File: src/rtl/gate_array_pipe.sv
// Multi-channel bitwise gate array with a run-time selectable function.
// The result travels through a LATENCY-deep valid/ready pipeline with collapsing bubbles.
module gate_array_pipe #(
    parameter int         CHANNELS   = 4,
    parameter int         WIDTH      = 1,
    parameter int         LATENCY    = 2,
    parameter logic [2:0] DEFAULT_OP = 3'd0
) (
    input  logic                      clk,
    input  logic                      rst,
    input  logic                      op_load,
    input  logic [2:0]                op_sel,
    input  logic                      in_valid,
    output logic                      in_ready,
    input  logic [CHANNELS*WIDTH-1:0] a,
    input  logic [CHANNELS*WIDTH-1:0] b,
    output logic                      out_valid,
    input  logic                      out_ready,
    output logic [CHANNELS*WIDTH-1:0] y,
    output logic [2:0]                op_cur,
    output logic [15:0]               xfer_cnt
);

    localparam int DW = CHANNELS * WIDTH;

    localparam logic [2:0] OP_NAND = 3'd0;
    localparam logic [2:0] OP_AND  = 3'd1;
    localparam logic [2:0] OP_OR   = 3'd2;
    localparam logic [2:0] OP_NOR  = 3'd3;
    localparam logic [2:0] OP_XOR  = 3'd4;
    localparam logic [2:0] OP_XNOR = 3'd5;
    localparam logic [2:0] OP_NOTA = 3'd6;

    // Channels are independent and bitwise, so the whole packed vector is evaluated at once.
    function automatic logic [DW-1:0] gate_fn(input logic [2:0] op,
                                              input logic [DW-1:0] x,
                                              input logic [DW-1:0] z);
        case (op)
            OP_NAND: gate_fn = ~(x & z);
            OP_AND:  gate_fn = x & z;
            OP_OR:   gate_fn = x | z;
            OP_NOR:  gate_fn = ~(x | z);
            OP_XOR:  gate_fn = x ^ z;
            OP_XNOR: gate_fn = ~(x ^ z);
            OP_NOTA: gate_fn = ~x;
            default: gate_fn = x;
        endcase
    endfunction

    logic [2:0]         op_q, op_d;
    logic [15:0]        xfer_q, xfer_d;
    logic [LATENCY-1:0] vld_q;
    logic [LATENCY-1:0] adv;
    logic [DW-1:0]      data_q [LATENCY];
    logic               accept;
    logic               xfer;

    // A stage advances when the consumer takes the head or some stage at/after it is empty.
    always_comb begin
        logic tail_full;
        tail_full = 1'b1;
        adv       = '0;
        for (int i = LATENCY - 1; i >= 0; i--) begin
            tail_full = tail_full & vld_q[i];
            adv[i]    = out_ready | ~tail_full;
        end
    end

    assign in_ready  = ~rst & adv[0];
    assign accept    = in_valid & in_ready;
    assign out_valid = vld_q[LATENCY-1];
    assign xfer      = out_valid & out_ready;
    assign y         = out_valid ? data_q[LATENCY-1] : '0;
    assign op_cur    = op_q;
    assign xfer_cnt  = xfer_q;

    always_comb begin
        op_d   = op_load ? op_sel : op_q;
        xfer_d = (xfer && xfer_q != 16'hFFFF) ? xfer_q + 16'd1 : xfer_q;
    end

    always_ff @(posedge clk) begin
        if (rst) begin
            op_q   <= DEFAULT_OP;
            xfer_q <= '0;
            vld_q  <= '0;
        end else begin
            op_q   <= op_d;
            xfer_q <= xfer_d;
            if (adv[0])
                vld_q[0] <= accept;
            for (int i = 1; i < LATENCY; i++)
                if (adv[i])
                    vld_q[i] <= vld_q[i-1];
        end
    end

    // Stage boundary registers; payload is qualified by vld_q so it carries no reset.
    always_ff @(posedge clk) begin
        if (adv[0] && accept)
            data_q[0] <= gate_fn(op_q, a, b);
        for (int i = 1; i < LATENCY; i++)
            if (adv[i] && vld_q[i-1])
                data_q[i] <= data_q[i-1];
    end

endmodule

File: config.mk
export PLATFORM = ihp-sg13g2
export DESIGN_NAME = gate_array_pipe
export DESIGN_NICKNAME = d
export VERILOG_FILES = /design/src/rtl/gate_array_pipe.sv
export SDC_FILE = /design/constraint.sdc
export NUM_CORES = 1
export LEC_CHECK = 0
export ABC_CLOCK_PERIOD_IN_PS = 2880
export BUFFER_PORTS_ARGS = -buffer_cell sg13g2_buf_1
export CELL_PAD_IN_SITES_DETAIL_PLACEMENT = 1
export CELL_PAD_IN_SITES_GLOBAL_PLACEMENT = 2
export CORE_ASPECT_RATIO = 0.5
export CORE_MARGIN = 20
export CORE_UTILIZATION = 37
export DETAILED_ROUTE_END_ITERATION = 7
export PLACE_DENSITY_LB_ADDON = 0.1
export SETUP_SLACK_MARGIN = 0.05
export SLEW_MARGIN = 20
export SYNTH_ARGS = -nofsm -noshare
export SYNTH_HDL_FRONTEND = slang
export SYNTH_SLANG_ARGS = --single-unit
File: constraint.sdc
create_clock -name clk -period 2.88 [get_ports clk]
set_input_delay 0.144 -clock clk [delete_from_list [all_inputs] [get_ports clk]]
set_output_delay 0.144 -clock clk [all_outputs]
set_load 0.02 [all_outputs]
# == Word level (Yosys, flattened, before mapping) ==
# Memories as Yosys holds them, arrays and structs flattened.
# Cells that the tools add are included.
# word_totals
romBits,0
register_bits,21
elab_cells,40
ramBits,8
inputBits,16
latch_bits,0
memories,1
# memory_table
name,depth,word_bits,rd,rd_ports_with_merged_regs,write_ports,line,text
data_q,2,4,2,0,2,54,logic [DW-1:0] data_q [LATENCY];
# op_classes
n_eq_ne,7
n_addsub,1
n_shift,0
bitwise,16
mux,7
n_mul,0
div_mod_pow,0
reduce_logical,4
order_cmp,0
# op_table
operator,count
4-bit one-hot mux with 7 select lines,1
"16-bit by 1-bit adder with 16-bit output, second input constant",1
"16-bit != test, second input constant",1
4-bit inverter,4
"3-bit equality test, second input constant",3
4-bit 2-to-1 mux,2
"3-bit by 2-bit equality test with 1-bit output, second input constant",2
1-bit bitwise AND,4
4-bit bitwise AND,1
1-bit 2-to-1 mux,4
4-bit bitwise OR,1
4-bit XOR,1
"3-bit by 1-bit equality test with 1-bit output, second input constant",1
1-bit logical AND,3
3-bit zero test,1
1-bit inverter,3
1-bit bitwise OR,2

# == Logic depth before layout (Yosys ltp) ==
# Gate-level depths: netlist of run 1.
# depth
depth_word,8
mapped_depth,5
mapped_depth_nobuf,4

# == Worst setup path before layout of run 1 ==
# Ideal clock, no wire load.
# synth_timing
kind,reg2reg
from,"register xfer_q[1], in the netlist xfer_cnt[1]"
to,"register xfer_q[9], in the netlist xfer_cnt[9]"
arrival_time_ns,0.971
required_ns,2.758
setup_time_ns,0.122
path_slack_ns,1.787
path_stages_with_launch,6
path_cell_list,dfrbpq_1 and4_1 nand3_1 buf_2 nor4_1 mux2_1
# synth_between
elab_chain_len,2
word_cells_on_any_way,3
# synth_lines
element,line,text
start: declaration,51,"logic [15:0] xfer_q, xfer_d;"
start signal: assignment,89,xfer_q <= xfer_d;
branches (longest 2 deep; another with 16-bit by 1-bit adder with 16-bit output),-,
# Several ways; the timed one is not identified.
# A chain may end at the register's enable or synchronous reset.

# == Final worst setup path of run 1 ==
# Ends and elaborated chain as after synthesis.

==> reports/results.txt, run 1 <==
The initial antenna violation count was 0; the fraction of Metal4 tracks used by global routing was 0%. The chip width works out to 166.3 um. The tools report the clock insertion delay at the later pin of the skew report as 220 ps. The max-capacitance violation count was 0. The fraction of power spent switching nets is 16.51%, and the via count of the first global-routing pass is 1,548. The share of total power dissipated in sequential elements is 68.1%. The largest family of logic cells by synthesized area is simple AND/OR/NAND/NOR gates. Synthesis inferred 29 register bits.

The ratio of final minimum period to clock period is 44.01%. The portion of synthesized area spent on multiplexers is 6.761%. The global placement routability congestion is 0.5026. The share of the synthesized area in the top cell type is 48.13%, and the static leakage is 238.7 nW. The cell count after synthesis came out at 185. Post-synthesis cell type with the largest combined area: dfrbpq_1. The residual overflow from global routing was 0.

For the pin with the worst max-slew slack, the measured transition is 299.1 ps. Detailed placement finished with a half-perimeter wire length of 4.720 mm. The max-slew violation count was 0. The number of sinks driven by the clock tree was 29; the number of non-filler instances in the completed layout was 265.

The detail route stage leaves a number of antenna-violating nets equal to 0. Total of buffers placed on input and output ports: 40. Total of warnings raised by yosys: 1.

Combinational cells account for 7.3% of the total power. Detailed-route wire length: 5.778 mm. The run gives 7606 um2 as the area of the placeable core. The number of antenna diodes in the final layout is 0.

The combined area of all synthesized cells was 2952 um2. The min-delay analysis places its worst path in the category input port to flop. For the Metal2 demand-to-capacity share in global routing, the log shows 13.68%.

The largest net degree at the start of global routing is 9, and the hold buffer count at cts is 0. Once the floorplan was initialized, standard cells occupied 38.81% of the core. The clock network burns 24.6% of the power. After floorplanning, the core was divided into 16 placement rows. Number of DRC markers after the initial detailed-route iteration: 64. Internal power comes to 0.7254 mW.

After synthesis, the mean cell area works out to 15.96 um2. The maximum single-stage delay on the critical path is 290 ps. The clock passes through at most 2 buffers. After synthesis, flip-flops and latches occupy 48.13% of the total area. At the worst endpoint, the arrival time is 1370 ps. After detailed placement, the design holds a cell count of 253. Summed over all nets, the switching power comes to 0.1435 mW. The simple logic cell fraction of the synthesized area works out to 32.15%. The run gives 280 as the final layout net count.

The die covers 17,160 um2. For the worst setup path, the data required time is 2980 ps. Utilization of the core after routing: 47.19%. The signal on the critical path passes through and4_1, nand3_1, nor4_1, mux2_1. For this block, the via count after detailed routing is 1,434. Post-CTS timing repair inserted 0 buffers for setup. In this run the tightest slew margin relative to its limit is 88.07%. For the final routed database, the setup TNS stands at 0 ps. The tools report the number of top-level pins as 41. The run finished with clean final reports.

The floorplan step set the die height to 103.2 um. The tools report the number of hold violations in the final report as 0. Prior to clock tree synthesis, the placed netlist has a worst setup slack of 1627 ps. The run gives 5.000% as the total routing usage reported by global routing. Summing all non-filler instances in the final layout gives an area of 3589 um2. STA classifies the critical path endpoint as a flop. The critical path's slowest cell is nand3_1. Based on the critical path, the design can be clocked at up to 788.9 MHz.

The worst-path maximum fanout came out at 7. The worst setup path is of the flop to flop kind. The routing layer with the top usage in global route was Metal2. The count of cells resized by post-cts repair is 0. The average via count per standard cell is 5.411, and the number of setup violations in the final report is 0. Global routing used 7.200% of the available Metal3 tracks.

For this run, the detailed router's first-pass iteration total came to 4. In this run, CTS created clock tree buffers numbering 9. The tools report the sort of element at the start of the critical path as a flop. Sorting the synthesized cells by area gives the leading types as dfrbpq_1, mux2_1, a21oi_1, nor2_1, nor3_1. After detailed routing, the average wire length per cell comes to 21.80 um. Clock skew on the completed layout was measured at 3.789 ps. The fraction of the mapped netlist area in compound gates came out at 9.461%. The number of max-fanout violations in the final report is 0, and the power per unit of standard cell area is 242.2 nW/um2. Across all hold checks on the routed design, the worst slack comes to 88.27 ps. The design received a total of 0 well taps at floorplan.

The clock root buffer is buf_4. The post-route minimum period is 1268 ps, and the wire length of the first global-routing pass is 9.756 mm. After detailed placement, the total cell area comes to 3442 um2. For the final routed DRC violation total, the log shows 0.

TritonCTS built the clock tree. Setup repair after global routing left no endpoint under its margin. The area growth from synthesis to layout is 21.57%.

Overall power consumption after layout is estimated at 0.8691 mW. The synthesized netlist devotes 0% of its cell area to XOR and XNOR gates. After layout, the worst setup slack is 1612 ps. Across the VDD grid, the largest voltage drop is 1.962 mV.

After clock tree synthesis, the clock-pin slew on the worst setup and hold paths is 40 ps. The netlist uses 23 different library cells. For the number of H-tree levels, the log shows 3. Fraction of layout cells with a size suffix above 1: 4.151%.
[metal layers]
layer | up-vias | wire length (um)
Metal1 | 809 | -
Metal2 | 615 | 3427
Metal3 | 10 | 2291
Metal4 | 0 | 59
Metal5 | - | 0
[cells in the final DEF, fill, tap and decap left out]
cell type | synthesis | layout
dfrbpq_1 | 29 | 29
nor2b_1 | 11 | 11
tiehi | 1 | 29
nand2_1 | 12 | 12
buf_1 | 4 | 46
a22oi_1 | 4 | 4
nor4_1 | 2 | 2
a21oi_1 | 20 | 20
inv_1 | 9 | 12
nand3b_1 | 6 | 6
nand4_1 | 4 | 4
nand2b_1 | 4 | 4
nor3_1 | 12 | 12
buf_4 | 0 | 9
and2_1 | 11 | 11
mux2_1 | 11 | 11
and4_1 | 5 | 5
nor2_1 | 15 | 15
nand3_1 | 11 | 11
o21ai_1 | 6 | 6
and3_1 | 3 | 3
or3_1 | 1 | 1
nor4_2 | 2 | 2
[state kept, by name, summed over array words and instances, names as in the netlist]
name / flops
xfer_cnt: 16
op_cur: 3
data_q: 8
vld_q: 2
[final timing paths]
check              startpoint          end  slack (ps)  depth (start not counted)
setup / recovery  xfer_cnt[1]  xfer_cnt[9]        1610                          4
hold / removal      op_sel[2]    op_cur[2]          90                          3
setup reg to reg  xfer_cnt[1]  xfer_cnt[9]        1610                          4
hold reg to reg      vld_q[0]     vld_q[1]         310                          2
[final cells by class]
| class | count | area (um2) |
|---|---|---|
| Fill cell | 545 | 4017 |
| Multi-Input combinational cell | 140 | 1428 |
| Timing Repair Buffer | 46 | 333.9 |
| Clock inverter | 3 | 16.33 |
| Sequential cell | 29 | 1421 |
| Inverter | 9 | 48.99 |
| Tie cell | 29 | 210.5 |
| Clock buffer | 9 | 130.6 |
[cell families (layout without fill, tap and decap cells)]
group / after synthesis / count (layout)
buf+inv: 15 / 67
simple gates: 99 / 99
other cells: 1 / 29
mux: 11 / 11
compound gates: 30 / 30
flops: 29 / 29
[Yosys cell counts]
| cell type | instances |
|---|---|
| a21oi_1 | 20 |
| a22oi_1 | 4 |
| and2_1 | 11 |
| and3_1 | 3 |
| and4_1 | 5 |
| buf_1 | 4 |
| buf_2 | 2 |
| dfrbpq_1 | 29 |
| inv_1 | 9 |
| mux2_1 | 11 |
| nand2_1 | 12 |
| nand2b_1 | 4 |
| nand3_1 | 11 |
| nand3b_1 | 6 |
| nand4_1 | 4 |
| nor2_1 | 15 |
| nor2b_1 | 11 |
| nor3_1 | 12 |
| nor4_1 | 2 |
| nor4_2 | 2 |
| o21ai_1 | 6 |
| or3_1 | 1 |
| tiehi | 1 |
[worst max-delay path, delay by kind of cell, from the launching register on]
kind | cells | cell delay [ps]
flops | 1 | 240
mux | 1 | 200
simple gates | 3 | 710
[power groups by stage]
stage / Sequential [mW] / Clock [mW] / Combinational (mW)
finish: 0.592 / 0.214 / 0.0631
global route: 0.593 / 0.242 / 0.0729
CTS: 0.592 / 0.223 / 0.0643
detailed placement: 0.598 / 0 / 0.0637
global placement: 0.597 / 0 / 0.0614
floorplan: 0.596 / 0 / 0.0407
(Power assumes the default switching activity.)
==> inputs of run 2 (changes only) <==
- ABC_CLOCK_PERIOD_IN_PS: 2880 -> 1100
- CORE_UTILIZATION: 37 -> 31
- clock period: 2.88 -> 1.1 ns (I/O delays scaled with it)
==> reports/results.txt, run 2 (same netlist as run 1, synthesis figures left out) <==
After detailed routing, the total wire length is 6.457 mm. For the placed wire-length estimate after detailed placement, the log shows 4.968 mm. Total of buffers placed on input and output ports: 40. Grouping stages by cell kind, the critical path spends the most delay in simple AND/OR/NAND/NOR gates.

At the end of the flow, the number of nets in the layout was 305. The number of max-fanout violations in the final report came out at 0. The maximum single-stage delay on the critical path works out to 210 ps. The flow ran to the end, and the final reports show no timing, DRC or antenna violations. In this run the worst path has a maximum fanout of 5. In this run the core area contains 17 standard-cell rows. The tools report the clock tree skew after final layout as 6.424 ps. No sink is reached through more buffers than the 2 on the longest clock path.

The endpoint identified for the worst register-to-register timing path is xfer_cnt[12]. The via count of the first global-routing pass was 1,669. The tools report the initial antenna violation count as 0. The number of clock buffers inserted by TritonCTS came out at 9.

In this run the most critical hold path is launched from op_sel[1]. STA classifies the critical path endpoint as a flop. Counting instances, the worst hold path has a depth of 3. For flop-to-flop paths, the worst setup slack is 60 ps.

The chip width is 178.0 um, and the initial standard-cell utilization of the core is 33.35%. The multi-input combinational cells in the finished layout cover a total of 1477 um2. Setup violations remaining at the end of the flow were counted as 0.

The growth of design area from synthesis to finish was 32.88%; the clock-pin slew reported for the worst setup and hold paths after clock tree synthesis was 40 ps. The total routing usage reported by global routing is 4.695%. The origin of the critical flop-to-flop path is xfer_cnt[3]. The max-capacitance violation count was 0. In the layout the commonest cells are buf_1, tiehi, dfrbpq_1. The tools report the clock root buffer as buf_4.

In this run the standard cell core region covers 8852 um2. The largest net degree at the start of global routing is 9, and the power per unit of standard cell area is 599.5 nW/um2. Measured against its own limit, the worst slew margin works out to 90.31%.

The library cell used most frequently in the layout, excluding fill and tap cells, is buf_1. The peak ir drop on the vdd network is 9.621 mV, and the register area is 1437 um2. The total number of cells along the worst setup path is 5. The slowest stage of the critical path belongs to the cell and4_2. The type of the tightest min-delay check is input port to flop. The number of sinks driven by the clock tree is 29, and the global placement routability congestion is 0.5194. STA classifies the critical path startpoint as a flop. The number of cells on the worst reg-to-reg path is 5. The path with the worst hold slack has its endpoint at op_cur[1]. Derived from the worst setup path, the maximum achievable clock frequency is 966.0 MHz. TritonCTS built the clock tree. The routed layout has 1,532 vias.

Once detail routing completed, the nets flagged for antenna violations numbered 0. Overall die height: 109 um. The first global-routing pass estimated 10.42 mm of wire. Traced cell by cell, the critical path runs through and4_2, nand3_1, buf_4, nor4_2, mux2_1. Measured on the finished design, the core utilization comes to 44.31%. The number of buffer and inverter stages on the critical path was 1.

Number of flip-flops under the largest register name: 16. The arrival time at the worst endpoint is 1140 ps. At the pin with the least slew margin, the transition time is 243.0 ps.

In the finished design, the share of the clock period the worst path needs comes to 94.11%. Subtracting the final worst setup slack from the clock period gives 1035 ps. The number of antenna diodes in the final layout is 0. The average via count per standard cell was 5.211; the average wire length per cell after detail routing was 21.96 um. The static leakage is 297.6 nW. In this run the count of I/O pins placed on the die edge is 41.

The later pin in the worst-skew pair is clocked with a latency of 220 ps. Of the cells placed in the final design, the portion with a size suffix greater than 1 is 13.27%. The residual overflow from global routing came out at 0.

The run gives 60 as the number of DRC markers after the initial detailed-route iteration. The setup path with the least slack is of type flop to flop. Setup repair after global routing could not meet its margin everywhere. The run gives 0 ps as the final sum of negative setup slack.

The max-slew violation count was 0; the number of well taps was 0. After filler insertion, the fill cell instance count of the layout stands at 638. The number of hold violations in the final report was 0; the required time of the critical path was 1200 ps. In the routed design, unresolved DRC markers number 0. The number of H-tree levels is 3, and the area enclosed by the die boundary is 19,400 um2. The first detailed-routing pass ran for 4 iterations.
[run 2: changes by cell type in the layout (fill, tap and decap cells not counted), sizes merged]
cell,delta
buf,+27
dlygate4sd3,+2
[run 2: worst reg2reg max path, stage delays in order, from the launching register on]
cell      delay (ps)
dfrbpq_2         190
and4_2           210
nand3_1           80
buf_4            110
nor4_2           140
mux2_1           190
[run 2: stage by stage]
step	instances	power (mW)	area, um2	setup slack (ps)	hold WS, ps
global route	294	2.464	3923	-11.83	13.06
global placement	264	1.727	3540	8.057	229.7
CTS	290	2.386	3812	14.54	2.536
detailed placement	264	1.732	3540	-42.63	233.6
finish	294	2.352	3923	64.75	8.076
floorplan	213	1.669	3170	45.31	158.3
[run 2: cell type report]
| cell class | instances | share of cell area (%) |
|---|---|---|
| repair buffers | 71 | 14.57 |
| multi-input cells | 140 | 37.65 |
| tie cells | 29 | 5.365 |
| clock inverters | 3 | 0.4163 |
| clock buffers | 13 | 4.070 |
| inverters | 9 | 1.295 |
| flip-flops and latches | 29 | 36.63 |
[run 2: what timing repair did]
| action | CTS | global route |
|---|---|---|
| hold buffers | 2 | 0 |
| setup buffers | 8 | 4 |
| resized for setup | 1 | 16 |
| setup endpoints to repair | 7 | 14 |
| pin swaps | 5 | 7 |
| hold endpoints to repair | 2 | 0 |
[run 2: how the worst max path moves through the flow]
stage / slack, ps / start / end
after floorplan: 50 / xfer_cnt[1] / xfer_cnt[9]
after global placement: 8 / xfer_cnt[6] / xfer_cnt[7]
after detailed placement: -40 / xfer_cnt[6] / xfer_cnt[7]
after CTS: 10 / xfer_cnt[3] / xfer_cnt[12]
after global routing: -10 / xfer_cnt[3] / xfer_cnt[12]
final: 60 / xfer_cnt[3] / xfer_cnt[12]
[run 2: where the power goes]
group	internal [mW]	total [mW]	switching, mW
combinational	0.0768	0.169	0.0920
clock	0.348	0.634	0.286
sequential	1.52	1.55	0.0274
total	1.95	2.35	0.406
[run 2: layer usage]
layer   routed length (um)  global-route usage [%]  vias to the layer above
Metal5                   0                       0                        -
Metal2                3735                   12.09                      665
Metal4                  39                       0                        0
Metal1                   -                       -                      859
Metal3                2682                   7.227                        8
==> inputs of run 3 (changes only) <==
- ABC_CLOCK_PERIOD_IN_PS: 1100 -> 1200
- CORE_UTILIZATION: 31 -> 37
- clock period: 1.1 -> 1.2 ns (I/O delays scaled with it)
==> reports/results.txt, run 3 (same netlist as run 1, synthesis figures left out) <==
The flow ran to the end, and the final reports show no timing, DRC or antenna violations. The detailed router placed 1,476 vias in this run. The tool flagged a number of max-cap violations equal to 0. The tools report the via count of the first global-routing pass as 1,597. Setup repair after global routing left no endpoint under its margin.

In the routed layout, each cell is associated on average with a via count of 5.367. For the maximum number of buffers from clock root to sink, the log shows 2. For the count of nets left with antenna violations after detail routing, the log shows 0. For the pin with the worst max-slew slack, the measured transition is 235.6 ps.

The run gives 0 as the total inserted antenna cells. The worst pin sits at a relative slew slack of 90.60%. For this design, the sink count on the clock tree is 29.

Clock latency on the worst-skew pair, taken at its later pin, is 220 ps. The initial antenna violation count came out at 0. The wire length of the first global-routing pass was 10.10 mm; the required time of the critical path was 1300 ps. The most common cell after layout, fill and taps aside is buf_1. The worst setup path is launched from a flop.

In this run the horizontal extent of the chip is 166.3 um. 41 I/O pins were placed. The residual overflow from global routing was 0. Total of buffers placed on input and output ports: 40. The arrival time at the worst endpoint was 1190 ps. The type of the tightest min-delay check was input port to flop.

After clock tree synthesis, the clock-pin slew on the worst setup and hold paths is 40 ps. From synthesis to final layout, the design area changed by 25.26%. Summed over all nets, the half-perimeter wirelength after detailed placement is 4.806 mm.

Number of max-fanout violations in the final report: 0. The run gives 7606 um2 as the area of the placeable core. The number of hold violations in the final report came out at 0. For the number of H-tree levels, the log shows 3. For this floorplan the total number of well-tap instances is 0. For the max-slew violation count, the log shows 0. The site row count was 16; the area enclosed by the die boundary was 17,160 um2. In this run the power density over the cells is 567.5 nW/um2.

TritonCTS built the clock tree. For this run, design rule violations remaining after detail routing come to 0. The clock root buffer is buf_4. The logs give 1442 um2 for the footprint of the multi-input gates and 6.674 ps for the clock tree skew after final layout.

The detailed-route wire length came out at 6.126 mm. The net count of the finished layout is 290. Global placement routability congestion: 0.5019.

The register with the most flip-flops in the layout has 16 of them. The total routing usage reported by global routing is 5.115%, and the largest net degree at the start of global routing is 9. The number of fill cells in the layout is 558. The library cells used most frequently in the layout, excluding fill and tap cells, are buf_1, tiehi, dfrbpq_1.

The critical path is of the flop to flop type. After detailed routing, the average wire length per cell comes to 22.28 um. For this run, the top clock speed supported by timing is 921.9 MHz. The first routing iteration left 93 violations. For the initial standard-cell utilization of the core, the log shows 38.81%. The tools report the first-pass iteration count of the detailed router as 4.

The worst-path maximum fanout was 7. Setup violations remaining at the end of the flow were counted as 0. The worst path needs 1085 ps of the cycle, external delays included. The ratio of final minimum period to clock period is 90.40%.

The analysis attributes to cell leakage a power of 229.5 nW. The run gives 6.447 mV as the peak ir drop on the vdd network. The tightest hold path in the finished design has a slack of 16.23 ps.

The register area is 1424 um2, and the number of clock buffers inserted by TritonCTS is 9. The fraction of layout cells with a size suffix above 1 came out at 8.000%. In this run the vertical extent of the chip is 103.2 um. The final sum of negative setup slack is 0 ps.

The worst setup path is captured at a flop.
## run 3: timing repair
| action | CTS | global route |
|---|---|---|
| hold buffers | 1 | 0 |
| setup buffers | 0 | 4 |
| endpoints found under the setup margin | 0 | 16 |
| hold endpoints to repair | 1 | 0 |
| resized for setup | 0 | 8 |
## run 3: final timing paths
| path | startpoint | endpoint | slack (ps) | cells past startpoint |
|---|---|---|---|---|
| min reg2reg | xfer_cnt[2] | xfer_cnt[2] | 310 | 2 |
| max reg2reg | xfer_cnt[6] | xfer_cnt[3] | 120 | 4 |
| max | xfer_cnt[6] | xfer_cnt[3] | 120 | 4 |
| min | op_sel[1] | op_cur[1] | 20 | 3 |
## run 3: worst max-delay path, stage by stage (launching register included)
cell	delay, ps
dfrbpq_1	250
and4_2	230
and4_2	230
a21oi_1	110
mux2_1	150
## run 3: routing by layer
layer / wire length, um / global-route usage (%)
Metal5: 0 / 0
Metal4: 22 / 0
Metal3: 2377 / 7.180
Metal2: 3726 / 14.24
## run 3: layout make-up
cell class	count	share of cell area, %
multi-input combinational	140	39.01
sequential	29	38.52
timing repair buffer	56	11.48
tie	29	5.692
clock buffer	9	3.533
inverter	9	1.325
clock inverter	3	0.4416
## run 3: metrics by stage
| step | power [mW] | util, % | instance area, um2 | setup slack [ps] | instances |
|---|---|---|---|---|---|
| after global placement | 1.581 | 45.75 | 3480 | 112.2 | 258 |
| after detailed placement | 1.587 | 45.75 | 3480 | 65.33 | 258 |
| after global routing | 2.190 | 48.62 | 3698 | 53.59 | 275 |
| after CTS | 2.123 | 47.90 | 3643 | 52.82 | 271 |
| after floorplan | 1.529 | - | 3155 | 107.4 | 213 |
| final | 2.099 | 48.62 | 3698 | 115.3 | 275 |
## run 3: power breakdown
part	internal, mW	switching, mW
Sequential	1.39	0.0249
Clock	0.281	0.245
Combinational	0.0684	0.0855
Total	1.74	0.355
